$ cat config.mk
export PLATFORM = asap7
export DESIGN_NAME = uart_tx_frame
export DESIGN_NICKNAME = d
export VERILOG_FILES = /design/src/rtl/uart_tx_frame.sv
export SDC_FILE = /design/constraint.sdc
export NUM_CORES = 1
export LEC_CHECK = 0
export BUFFER_PORTS_ARGS = -buffer_cell BUFx2_ASAP7_75t_R
export CORE_ASPECT_RATIO = 0.9
export CORE_MARGIN = 0.5
export CORE_UTILIZATION = 62
export CORNER = BC
export DETAILED_ROUTE_END_ITERATION = 16
export GPL_ROUTABILITY_DRIVEN = 0
export MAX_ROUTING_LAYER = M5
export PLACE_DENSITY = 0.86
export SLEW_MARGIN = 10
export SYNTH_ARGS = -nofsm -noshare
export SYNTH_HDL_FRONTEND = slang
export SYNTH_SLANG_ARGS = --single-unit
$ cat constraint.sdc
# times in ps, capacitances in fF
create_clock -name clk -period 350 [get_ports clk]
set_input_delay 70 -clock clk [delete_from_list [all_inputs] [get_ports clk]]
set_output_delay 70 -clock clk [all_outputs]
set_load 0.5 [all_outputs]
$ cat src/rtl/uart_tx_frame.sv
// UART transmit framer: one-word holding register feeding a start/data/parity/stop
// serialiser that advances one bit per baud_tick; parity comes back from parity_gen.
module uart_tx_frame #(
    parameter int DATA_WIDTH = 8
) (
    input  logic                  clk,
    input  logic                  rst,
    input  logic [DATA_WIDTH-1:0] p_data,
    input  logic                  data_valid,
    output logic                  data_ready,
    input  logic                  par_en,
    input  logic                  baud_tick,
    output logic [DATA_WIDTH-1:0] par_data,
    input  logic                  par_bit,
    output logic                  tx_out,
    output logic                  busy
);

    localparam int CNT_W = (DATA_WIDTH > 1) ? $clog2(DATA_WIDTH) : 1;
    localparam logic [CNT_W-1:0] LAST_BIT = CNT_W'(DATA_WIDTH - 1);

    typedef enum logic [2:0] {
        IDLE,
        START,
        DATA,
        PARITY,
        STOP
    } state_t;

    state_t                state, state_nxt;

    logic [DATA_WIDTH-1:0] hold_data, hold_data_nxt;
    logic                  hold_par_en, hold_par_en_nxt;
    logic                  pending, pending_nxt;
    logic [DATA_WIDTH-1:0] shift_reg, shift_nxt;
    logic [CNT_W-1:0]      bit_cnt, bit_cnt_nxt;
    logic                  par_en_lat, par_en_lat_nxt;
    logic [DATA_WIDTH-1:0] par_data_reg, par_data_nxt;
    logic                  tx_reg, tx_nxt;
    logic                  accept;
    logic                  load;

    assign accept     = data_valid && !pending;
    assign data_ready = ~pending;
    assign busy       = (state != IDLE) || pending;
    assign tx_out     = tx_reg;
    assign par_data   = par_data_reg;

    always_ff @(posedge clk or negedge rst) begin
        if (!rst) begin
            state <= IDLE;
        end else begin
            state <= state_nxt;
        end
    end

    // Datapath registers; the line idles high and the pending word is dropped on reset.
    always_ff @(posedge clk or negedge rst) begin
        if (!rst) begin
            hold_data    <= '0;
            hold_par_en  <= 1'b0;
            pending      <= 1'b0;
            shift_reg    <= '0;
            bit_cnt      <= '0;
            par_en_lat   <= 1'b0;
            par_data_reg <= '0;
            tx_reg       <= 1'b1;
        end else begin
            hold_data    <= hold_data_nxt;
            hold_par_en  <= hold_par_en_nxt;
            pending      <= pending_nxt;
            shift_reg    <= shift_nxt;
            bit_cnt      <= bit_cnt_nxt;
            par_en_lat   <= par_en_lat_nxt;
            par_data_reg <= par_data_nxt;
            tx_reg       <= tx_nxt;
        end
    end

    always_comb begin
        state_nxt       = state;
        shift_nxt       = shift_reg;
        bit_cnt_nxt     = bit_cnt;
        par_en_lat_nxt  = par_en_lat;
        par_data_nxt    = par_data_reg;
        tx_nxt          = tx_reg;
        load            = 1'b0;

        case (state)
            IDLE: begin
                tx_nxt = 1'b1;
                if (baud_tick && pending) begin
                    load      = 1'b1;
                    tx_nxt    = 1'b0;
                    state_nxt = START;
                end
            end
            START: begin
                if (baud_tick) begin
                    tx_nxt      = shift_reg[0];
                    shift_nxt   = shift_reg >> 1;
                    bit_cnt_nxt = '0;
                    state_nxt   = DATA;
                end
            end
            DATA: begin
                if (baud_tick) begin
                    if (bit_cnt < LAST_BIT) begin
                        bit_cnt_nxt = bit_cnt + 1'b1;
                        tx_nxt      = shift_reg[0];
                        shift_nxt   = shift_reg >> 1;
                    end else if (par_en_lat) begin
                        tx_nxt    = par_bit;
                        state_nxt = PARITY;
                    end else begin
                        tx_nxt    = 1'b1;
                        state_nxt = STOP;
                    end
                end
            end
            PARITY: begin
                if (baud_tick) begin
                    tx_nxt    = 1'b1;
                    state_nxt = STOP;
                end
            end
            STOP: begin
                if (baud_tick) begin
                    if (pending) begin
                        // Back-to-back: the next start bit directly replaces the idle bit.
                        load      = 1'b1;
                        tx_nxt    = 1'b0;
                        state_nxt = START;
                    end else begin
                        tx_nxt    = 1'b1;
                        state_nxt = IDLE;
                    end
                end
            end
            default: begin
                tx_nxt    = 1'b1;
                state_nxt = IDLE;
            end
        endcase

        // par_data stays frozen for the whole frame so parity_gen's answer is settled by the parity slot.
        if (load) begin
            shift_nxt      = hold_data;
            par_data_nxt   = hold_data;
            par_en_lat_nxt = hold_par_en;
        end
    end

    // Holding stage; accept and load never coincide since one needs pending low, the other high.
    always_comb begin
        hold_data_nxt   = hold_data;
        hold_par_en_nxt = hold_par_en;
        pending_nxt     = pending;
        if (load) begin
            pending_nxt = 1'b0;
        end else if (accept) begin
            hold_data_nxt   = p_data;
            hold_par_en_nxt = par_en;
            pending_nxt     = 1'b1;
        end
    end

endmodule
== Word-level counts from Yosys, hierarchy flattened ==
Cells that the tools add are included.

* Flip-flop bits (word level): 34
* Bits in latches: 0
* Bits in writable memories: 0
* ROM bits: 0
* Word-level logic and storage cells: 74
* Memories: 0

* Add/sub/neg operators: 1
* Multipliers: 0
* Div/mod/pow operators: 0
* Magnitude comparators: 1
* Eq/ne operators: 14
* Shifts and indexed selects: 0
* Muxes and demuxes: 33
* Bitwise operators: 2
* Reductions and logical operators: 14

{| class="wikitable"
|+ Operators with widths
! cell !! count
|-
| $mux 8 || 4
|-
| $mux 3 || 10
|-
| $pmux 8 s2 || 1
|-
| $pmux 3 s5 || 1
|-
| $mux 1 || 14
|-
| $ne 2x2->1 const B || 7
|-
| $reduce_and 4->1 || 3
|-
| $ne 3x3->1 const B || 3
|-
| $eq 3x2->1 const B || 2
|-
| $pmux 3 s2 || 1
|-
| $reduce_and 6->1 || 1
|-
| $reduce_bool 3->1 || 2
|-
| $pmux 1 s5 || 1
|-
| $reduce_bool 2->1 || 2
|-
| $add 3x1->3 const B || 1
|-
| $eq 3x1->1 const B || 1
|-
| $eq 3x3->1 const B || 1
|-
| $logic_not 3->1 || 1
|-
| $lt 3x3->1 const B || 1
|-
| $logic_and 1x1->1 || 2
|-
| $not 1->1 || 2
|-
| $pmux 1 s2 || 1
|-
| $reduce_and 2->1 || 1
|-
| $logic_not 1->1 || 1
|-
| $logic_or 1x1->1 || 1
|}

== Longest topological paths before layout ==
Gate-level depths: netlist of run 1.

* Word-level depth: 5
* Depth in mapped cells: 5

== Least setup slack after synthesis of run 1 ==
Ideal clock, no wire load.

* Path type: flip-flop to output port
* From: register state[1]
* To: output port busy
* Arrival: 110.3 ps
* Slack: 169.7 ps
* Cell stages (with the launch flop): 4
* Buffers on the path: 1
* Cells stage by stage: DFFASRHQNx1 -> BUFx2 -> AND4x1 -> INVx1

* Cells in the longest elaborated chain, start to end: 2

{| class="wikitable"
|+ Ends and longest elaborated chain
! element !! RTL line !! source
|-
| from (decl) || 30 || <nowiki>state_t state, state_nxt;</nowiki>
|-
| from (signal assigned) || 53 || <nowiki>state <= state_nxt;</nowiki>
|-
| $reduce_bool 3->1 || 45 || <nowiki>assign busy = (state != IDLE) || pending;</nowiki>
|-
| $logic_or 1x1->1 || 45 ||
|-
| to (decl) || 16 || <nowiki>output logic busy</nowiki>
|}

Every way passes these cells.

== Worst setup path after layout of run 1 ==
Same ends and word-level chain as after synthesis.

==> metrics.md, run 1 <==
| Metric | Value |
|---|---|
| Status | `completed` |
| YS warnings | `1` |
| Worst-path clk slew | `22 ps` |
| Pre-CTS worst setup slack | `136 ps` |
| Yosys reg bits | `34` |
| Drt pass-1 iters | `2` |
| Compound-gate portion of the synthesized area | `22.8%` |
| Post-route ant nets | `0` |
| Hold EP | `par_data[3]$_DFFE_PN0P_` |
| Layout Nets | `233` |
| Clock skew | `3.17 ps` |
| Number of diodes | `0` |
| Area of the core | `39.5 sq um` |
| M3 WL | `197 um` |
| CTS Buffer Depth | `2` |
| Starting Density | `64.0%` |
| Area leader, netlist | `DFFASRHQNx1` |
| Simple-gate share of the synthesized area | `18.6%` |
| Share of cells above drive strength 1 | `30.9%` |
| Pleak | `13.5 nW` |
| Maxcap violations | `0` |
| CTS tree | `built` |
| RSZ-0062 raised after global routing | `no` |
| Routed vias | `1664` |
| Worst slew pin tran | `109 ps` |
| DRC | `0` |
| XOR/XNOR Fraction of Synth Area | `1.27%` |
| WL M2 | `154 um` |
| Drt wl/cell | `1.53 um` |
| Post-CTS Setup Inserts | `0` |
| Power per cell area | `25400 nW/um^2` |
| Startpoint types | `flip-flop` |
| Fin crit share | `68.8%` |
| WL final | `403 um` |
| Main combinational cell family by area after synthesis | `compound AO/OA/AOI/OAI gates` |
| VDD IR-drop max | `6.90 mV` |
| Die X-Extent | `7.73 um` |
| First DRT Iteration DRCs | `51` |
| WL M4 | `38 um` |
| Largest net degree at the start of global routing | `35` |
| Num Clock Sinks | `34` |
| FP Rows | `22` |
| Final setup vio count | `0` |
| Yosys top cell area share | `51.1%` |
| Max-slew headroom | `66.0%` |
| Post-synthesis sequential area ratio | `51.1%` |
| Gates resized, CTS repair | `0` |
| CP arrival | `171 ps` |
| R2R Path Start | `state[1]$_DFFE_PN0P_` |
| Root Buffer | `BUFx2` |
| Synthesized area | `25.2 sq um` |
| Max Slew Vio Count | `0` |
| Hold Buf Count CTS | `0` |
| Total Routing Usage GR | `13.5%` |
| Fraction of the mapped netlist area in adder cells | `0%` |
| Critical path class | `reg -> out` |
| Area growth, synth to finish | `18.9%` |
| Cells after synthesis | `161` |
| Synth area leaders | `DFFASRHQNx1 51%, AOI21x1 4.6%, NOR2x1 4.5%` |
| Worst Hold Class | `reg -> reg` |
| Later-pin clock latency in the skew report | `38 ps` |
| Register-to-Register Path Depth | `4` |
| Worst Hold Depth | `1` |
| Syn_area_per_cell | `0.157 sq um` |
| Crit end category | `output pin` |
| Critical R2R Capture | `shift_reg[2]$_DFFE_PN0P_` |
| Critical-path maximum fanout | `13` |
| Mean number of vias per cell | `6.30` |
| Final min period | `241 ps` |
| First-pass GRT wire length | `698 um` |
| Vias in the first global route | `1583` |
| Die Ht | `7.05 um` |
| IO Pins | `25` |
| Total CTS buffers | `5` |
| Die area | `54.5 sq um` |
| Hold_sp | `par_data[3]$_DFFE_PN0P_` |
| Global route overflow | `0` |
| Tot Pwr | `0.762 mW` |
| Achievable frequency | `4150 MHz` |
| Min Hold Slack | `39.8 ps` |
| Setup slack, reg-to-reg | `130 ps` |
| Worst Path Required | `280 ps` |
| Distinct cell type count after synthesis | `28` |
| Final hold vios | `0` |
| Dpl hpwl | `305 um` |
| Setup TNS | `0 ps` |
| Worst setup path start | `state[1]$_DFFE_PN0P_` |
| H-Tree Depth | `2` |
| PortBufs | `24` |
| Final setup margin | `109 ps` |
[worst max path at each step]
stage / endpoint / slack [ps] / cells past startpoint
finish: busy / 109 / 3
global route: busy / 103 / 3
CTS: busy / 109 / 3
detailed placement: shift_reg[1]$_DFFE_PN0P_ / 136 / 4
global placement: shift_reg[2]$_DFFE_PN0P_ / 139 / 4
floorplan: busy / 170 / 3
[power breakdown]
group / switching (mW) / total, mW / internal (mW) / leakage [nW]
clock: 0.0510 / 0.104 / 0.0531 / 0.663
sequential: 0.0775 / 0.327 / 0.250 / 4.02
combinational: 0.158 / 0.331 / 0.173 / 8.84
total: 0.287 / 0.762 / 0.476 / 13.5
[critical path, cell delays in order, from the launching register on]
cell and delay (ps):
DFFASRHQNx1 83, AND4x1 31, INVx1 6, BUFx2 13
[cells in the mapped netlist]
cell          n
AND2x2       11
AND2x4        2
AND3x1        2
AND4x1        3
AO21x1       10
AO221x1       1
AOI211x1      6
AOI21x1      10
AOI22x1       2
BUFx2         4
BUFx4f        1
BUFx6f        1
DFFASRHQNx1  34
INVx1        21
INVx2         1
NAND2x1       2
NAND2x2       3
NOR2x1       13
NOR3x1        2
OA211x2       9
OA21x2        7
OAI21x1       4
OR3x1         4
OR3x2         1
OR4x1         2
OR5x1         2
TIEHIx1       1
XOR2x2        2
[stage by stage]
stage	utilization, %	std cells	cell area (sq um)
global placement	73.9	256	29.2
detailed placement	73.9	256	29.2
finish	76.1	264	30.0
CTS	76.1	264	30.0
global route	76.1	264	30.0
floorplan	-	194	26.7
[cells by family after synthesis]
logic type,Yosys count
DFF,34
other,1
xor gates and xnor gates,2
and+or+nand+nor,47
AOI/OAI and AO/OA,49
buffers and inverters,28
[layout by cell type (no fill, tap or decap)]
cell type	instances
AND2x2	11
AND2x4	2
AND3x1	2
AND4x1	3
AO21x1	10
AO221x1	1
AOI211x1	6
AOI21x1	10
AOI22x1	2
BUFx12	1
BUFx2	29
BUFx8	1
DFFASRHQNx1	34
INVx1	21
INVx2	1
INVx4	1
NAND2x1	2
NAND2x2	3
NOR2x1	13
NOR3x1	2
OA211x2	9
OA21x2	7
OAI21x1	4
OR3x1	4
OR3x2	1
OR4x1	2
OR5x1	2
TIEHIx1	34
XOR2x2	2
[final cells by class]
cell class / count / area (sq um)
well taps: 44 / 1.28
tie cells: 34 / 1.49
clock buffers: 7 / 0.773
clock inverters: 1 / 0.0875
flip-flops and latches: 34 / 12.9
repair buffers: 24 / 1.75
fillers: 194 / 9.43
multi-input cells: 98 / 10.8
inverters: 22 / 0.977
[routing by layer]
| metal | vias to the layer above | share of wire (%) | track usage (%) |
|---|---|---|---|
| M1 | 628 | - | - |
| M5 | 0 | 3.0 | 3.51 |
| M7 | - | 0 | - |
| M4 | 20 | 9.4 | 2.73 |
| M2 | 918 | 38 | 25.9 |
| M6 | 0 | 0 | - |
| M3 | 98 | 49 | 19.3 |
No activity file was read; power rests on OpenSTA's default activity.
==> run 2: changes to the inputs <==
--- a/config.mk
+++ b/config.mk
@@ -8,12 +8,12 @@
 export BUFFER_PORTS_ARGS = -buffer_cell BUFx2_ASAP7_75t_R
 export CORE_ASPECT_RATIO = 0.9
 export CORE_MARGIN = 0.5
-export CORE_UTILIZATION = 62
+export CORE_UTILIZATION = 57
 export CORNER = BC
 export DETAILED_ROUTE_END_ITERATION = 16
 export GPL_ROUTABILITY_DRIVEN = 0
 export MAX_ROUTING_LAYER = M5
-export PLACE_DENSITY = 0.86
+export PLACE_DENSITY = 0.8
 export SLEW_MARGIN = 10
 export SYNTH_ARGS = -nofsm -noshare
 export SYNTH_HDL_FRONTEND = slang
==> constraint.sdc (replaced) <==
# times in ps, capacitances in fF
create_clock -name clk -period 225 [get_ports clk]
set_input_delay 45 -clock clk [delete_from_list [all_inputs] [get_ports clk]]
set_output_delay 45 -clock clk [all_outputs]
set_load 0.5 [all_outputs]
==> metrics.md, run 2 (synthesis results as in run 1) <==
| Metric | Value |
|---|---|
| Num Clock Sinks | `34 (unchanged)` |
| DRC | `0 (unchanged)` |
| CP arrival | `157 ps (-14 ps)` |
| Share of cells above drive strength 1 | `31.5% (+0.62 points)` |
| CTS Buffer Depth | `2 (unchanged)` |
| Setup TNS | `0 ps (unchanged)` |
| IO Pins | `25 (unchanged)` |
| Final instance count without filler cells | `268 (+1.5%)` |
| Final hold vios | `0 (unchanged)` |
| WL final | `420 um (+4.2%)` |
| Starting Density | `58.3% (-5.6 points)` |
| Routed vias | `1644 (-1.2%)` |
| Min Hold Slack | `10.7 ps (-29.1 ps)` |
| Later-pin clock latency in the skew report | `36 ps (about the same)` |
| Final setup vio count | `0 (unchanged)` |
| Die X-Extent | `8.01 um (+3.7%)` |
| Number of diodes | `0 (unchanged)` |
| Worst Hold Class | `in -> async` |
| Area growth, synth to finish | `18.8% (about the same)` |
| Achievable frequency | `4960 MHz` |
| Die area | `58.6 sq um (+7.6%)` |
| Final min period | `202 ps` |
| Hold Buf Count CTS | `0 (unchanged)` |
| Layout Nets | `236 (+1.3%)` |
| R2R Path Start | `state[1]$_DFFE_PN0P_` |
| Post-CTS Setup Inserts | `0 (unchanged)` |
| H-Tree Depth | `2 (unchanged)` |
| Commonest cells after routing, fill and taps aside | `34 x DFFASRHQNx1, 34 x TIEHIx1, 31 x BUFx2` |
| Die Ht | `7.31 um (+3.7%)` |
| Drt wl/cell | `1.57 um (+2.7%)` |
| Max Slew Vio Count | `0 (unchanged)` |
| Total CTS buffers | `5 (unchanged)` |
| Total Routing Usage GR | `13.0% (-0.53 points)` |
| Fin crit share | `89.6%` |
| Gates resized, CTS repair | `0 (unchanged)` |
| Drt pass-1 iters | `2 (unchanged)` |
| Worst Path Required | `180 ps (-100 ps)` |
| Critical path class | `reg -> out` |
| Cells after DPL | `261 (+2.0%)` |
| Critical R2R Capture | `shift_reg[2]$_DFFE_PN0P_` |
| Clock skew | `2.50 ps (-0.670 ps)` |
| VDD IR-drop max | `12.0 mV (+74%)` |
| Crit end category | `output pin` |
| Register-to-Register Path Depth | `4 (unchanged)` |
| Mean number of vias per cell | `6.13 (-2.7%)` |
| Final core occ | `69.3% (-6.8 points)` |
| Worst-path clk slew | `21 ps (about the same)` |
| Vias in the first global route | `1554 (-1.8%)` |
| Worst slew pin tran | `70.1 ps (-38.8 ps)` |
| Global route overflow | `0 (unchanged)` |
| RSZ-0062 raised after global routing | `no` |
| Largest net degree at the start of global routing | `20 (-43%)` |
| Maxcap violations | `0 (unchanged)` |
| Max-slew headroom | `78.1% (+12 points)` |
| Root Buffer | `BUFx2` |
| Dpl hpwl | `320 um (+4.8%)` |
| Startpoint types | `flip-flop` |
| Status | `completed` |
| CTS tree | `built` |
| PortBufs | `24 (unchanged)` |
| FP Rows | `23 (+4.5%)` |
| First DRT Iteration DRCs | `32 (-37%)` |
| Power per cell area | `38000 nW/um^2 (+50%)` |
| Critical-path maximum fanout | `10 (-3)` |
| First-pass GRT wire length | `711 um (+1.9%)` |
| Setup slack, reg-to-reg | `33 ps (-97 ps)` |
| Area of the core | `43.3 sq um (+9.6%)` |
| Post-route ant nets | `0 (unchanged)` |
| Pleak | `13.4 nW (-0.73%)` |
## run 2: metrics by stage
stage	cell area, sq um	setup WS [ps]	total power [mW]
floorplan	26.7	59.1	0.953
global placement	29.5	42.3	1.02
detailed placement	29.5	38.0	1.04
CTS	30.0	23.2	1.14
global route	30.0	17.3	1.18
finish	30.0	23.3	1.14
## run 2: power breakdown
part	internal, mW	switching (mW)
clock	0.0413	0.0694
sequential	0.388	0.112
combinational	0.275	0.253
## run 2: how the worst max path moves through the flow
stage,start,to,slack (ps),cells after the start
CTS,state[2]$_DFFE_PN0P_,busy,23,3
global placement,state[1]$_DFFE_PN0P_,shift_reg[2]$_DFFE_PN0P_,42,4
global route,state[2]$_DFFE_PN0P_,busy,17,3
detailed placement,state[1]$_DFFE_PN0P_,shift_reg[2]$_DFFE_PN0P_,38,4
finish,state[2]$_DFFE_PN0P_,busy,23,3
floorplan,state[1]$_DFFE_PN0P_,state[0]$_DFFE_PN0P_,59,5
## run 2: final cells by class
class                      count  area (sq um)
sequential                    34          12.9
fill                         211          13.3
tap                           46          1.34
timing repair buffer          27          2.01
multi-input combinational     98          10.8
tie                           34          1.49
clock buffer                   7         0.510
inverter                      22         0.977
## run 2: layer usage
layer | vias to the layer above | global-route usage (%) | routed length [um]
M7 | - | - | 0
M6 | 0 | - | 0
M3 | 75 | 21.0 | 221
M4 | 18 | 3.28 | 26
M1 | 633 | - | -
M2 | 918 | 21.1 | 158
M5 | 0 | 3.36 | 13
## run 2: critical path, cell delays in order, from the launching register on
cell and delay (ps):
DFFASRHQNx1 69, AND4x1 30, INVx1 6, BUFx2 13
==> run 3: changes to the inputs <==
--- a/config.mk
+++ b/config.mk
@@ -12,7 +12,6 @@
 export CORNER = BC
 export DETAILED_ROUTE_END_ITERATION = 16
 export GPL_ROUTABILITY_DRIVEN = 0
-export MAX_ROUTING_LAYER = M5
 export PLACE_DENSITY = 0.8
 export SLEW_MARGIN = 10
 export SYNTH_ARGS = -nofsm -noshare
==> metrics.md, run 3 (synthesis results as in run 1) <==
| Metric | Value |
|---|---|
| CP bufs+invs | `2 (unchanged)` |
| RSZ-0062 raised after global routing | `no` |
| H-Tree Depth | `2 (unchanged)` |
| Critical Path Slowest Stage Cell | `DFFASRHQNx1` |
| PortBufs | `24 (unchanged)` |
| First-pass GRT wire length | `727 um (+2.3%)` |
| Critical-path maximum fanout | `10 (unchanged)` |
| Die X-Extent | `8.01 um (unchanged)` |
| Achievable frequency | `4960 MHz (about the same)` |
| Number of diodes | `0 (unchanged)` |
| Max Slew Vio Count | `0 (unchanged)` |
| Die Ht | `7.31 um (unchanged)` |
| CTS tree | `built` |
| Post-CTS Setup Inserts | `0 (unchanged)` |
| Pre-CTS worst setup slack | `37.6 ps (-0.354 ps)` |
| WL final | `425 um (+1.2%)` |
| Post-route ant nets | `0 (unchanged)` |
| Dpl hpwl | `321 um (+0.41%)` |
| Share of cells above drive strength 1 | `31.5% (unchanged)` |
| Critical R2R Capture | `shift_reg[2]$_DFFE_PN0P_` |
| CTS Buffer Depth | `2 (unchanged)` |
| Total Routing Usage GR | `10.2% (-2.8 points)` |
| R2R Path Start | `state[1]$_DFFE_PN0P_` |
| Die area | `58.6 sq um (unchanged)` |
| Startpoint types | `flip-flop` |
| Pleak | `13.4 nW (unchanged)` |
| Worst Hold Class | `in -> async` |
| CP arrival | `157 ps (about the same)` |
| Power per cell area | `38100 nW/um^2 (+0.18%)` |
| Total CTS buffers | `5 (unchanged)` |
| Final min period | `202 ps (-0.0338 ps)` |
| Crit-path leading delay family | `flip-flops` |
| Critical path class | `reg -> out` |
| Global route overflow | `0 (unchanged)` |
| Worst Path Required | `180 ps (about the same)` |
| Drt pass-1 iters | `2 (unchanged)` |
| Final hold vios | `0 (unchanged)` |
| Area of the core | `43.3 sq um (unchanged)` |
| Num Clock Sinks | `34 (unchanged)` |
| Commonest cells after routing, fill and taps aside | `34 x DFFASRHQNx1, 34 x TIEHIx1, 31 x BUFx2` |
| Root Buffer | `BUFx2` |
| Hold Buf Count CTS | `0 (unchanged)` |
| Status | `completed` |
| First DRT Iteration DRCs | `38 (+19%)` |
| Max-slew headroom | `78.2% (+0.16 points)` |
| Routed vias | `1674 (+1.8%)` |
| Register-to-Register Path Depth | `4 (unchanged)` |
| Starting Density | `58.3% (unchanged)` |
| Drt wl/cell | `1.59 um (+1.2%)` |
| Area growth, synth to finish | `18.8% (unchanged)` |
| Largest net degree at the start of global routing | `20 (unchanged)` |
| Maxcap violations | `0 (unchanged)` |
| Vias in the first global route | `1581 (+1.7%)` |
| Fin crit share | `89.6% (about the same)` |
| Setup slack, reg-to-reg | `33 ps (about the same)` |
| Largest stage delay, worst path | `70 ps (about the same)` |
| Final setup vio count | `0 (unchanged)` |
| IO Pins | `25 (unchanged)` |
| Later-pin clock latency in the skew report | `37 ps (about the same)` |
| FP Rows | `23 (unchanged)` |
| Final setup margin | `23.4 ps (+0.0338 ps)` |
| Clock skew | `2.81 ps (+0.306 ps)` |
| Crit-path cells | `AND4x1, INVx1, BUFx2` |
| Crit end category | `output pin` |
| Layout Nets | `236 (unchanged)` |
| DRC | `0 (unchanged)` |
| Worst slew pin tran | `69.6 ps (-0.526 ps)` |
| Worst-path clk slew | `21 ps (about the same)` |
| Gates resized, CTS repair | `0 (unchanged)` |
| Mean number of vias per cell | `6.25 (+1.8%)` |
| Worst setup path start | `state[2]$_DFFE_PN0P_` |
| Setup TNS | `0 ps (unchanged)` |
| VDD IR-drop max | `12.5 mV (+4.0%)` |
## run 3: cell counts in the layout (fill, tap and decap cells not counted)
No cell type changed its count.
## run 3: cell type report
class / count / area [sq um]
repair buffers: 27 / 2.01
inverters: 22 / 0.977
clock buffers: 7 / 0.510
flip-flops and latches: 34 / 12.9
multi-input cells: 98 / 10.8
fillers: 217 / 13.3
well taps: 46 / 1.34
tie cells: 34 / 1.49
## run 3: routing by layer
layer	track usage [%]	wire, um
M5	3.28	12
M4	3.83	36
M6	0	0
M2	21.2	150
M7	0	0
M3	21.6	225
## run 3: worst max-delay path by stage
stage / end / slack (ps) / cells after the start
detailed placement: bit_cnt[0]$_DFFE_PN0P_ / 38 / 4
global route: busy / 17 / 3
floorplan: state[0]$_DFFE_PN0P_ / 59 / 5
global placement: shift_reg[2]$_DFFE_PN0P_ / 42 / 4
finish: busy / 23 / 3
CTS: busy / 23 / 3
## run 3: through the flow
step / power [mW] / std cells / cell area [sq um] / util (%) / hold slack, ps
3_5_place_dp: 1.04 / 261 / 29.5 / 68.1 / 39.4
3_3_place_gp: 1.02 / 261 / 29.5 / 68.1 / 39.3
5_1_grt: 1.18 / 268 / 30.0 / 69.3 / 8.80
4_1_cts: 1.14 / 268 / 30.0 / 69.3 / 10.6
6_report: 1.14 / 268 / 30.0 / 69.3 / 10.2
2_1_floorplan: 0.953 / 194 / 26.7 / - / 19.2
## run 3: report_power, final
part	switching (mW)	internal (mW)	total (mW)
sequential	0.112	0.388	0.500
clock	0.0698	0.0413	0.111
combinational	0.255	0.275	0.530
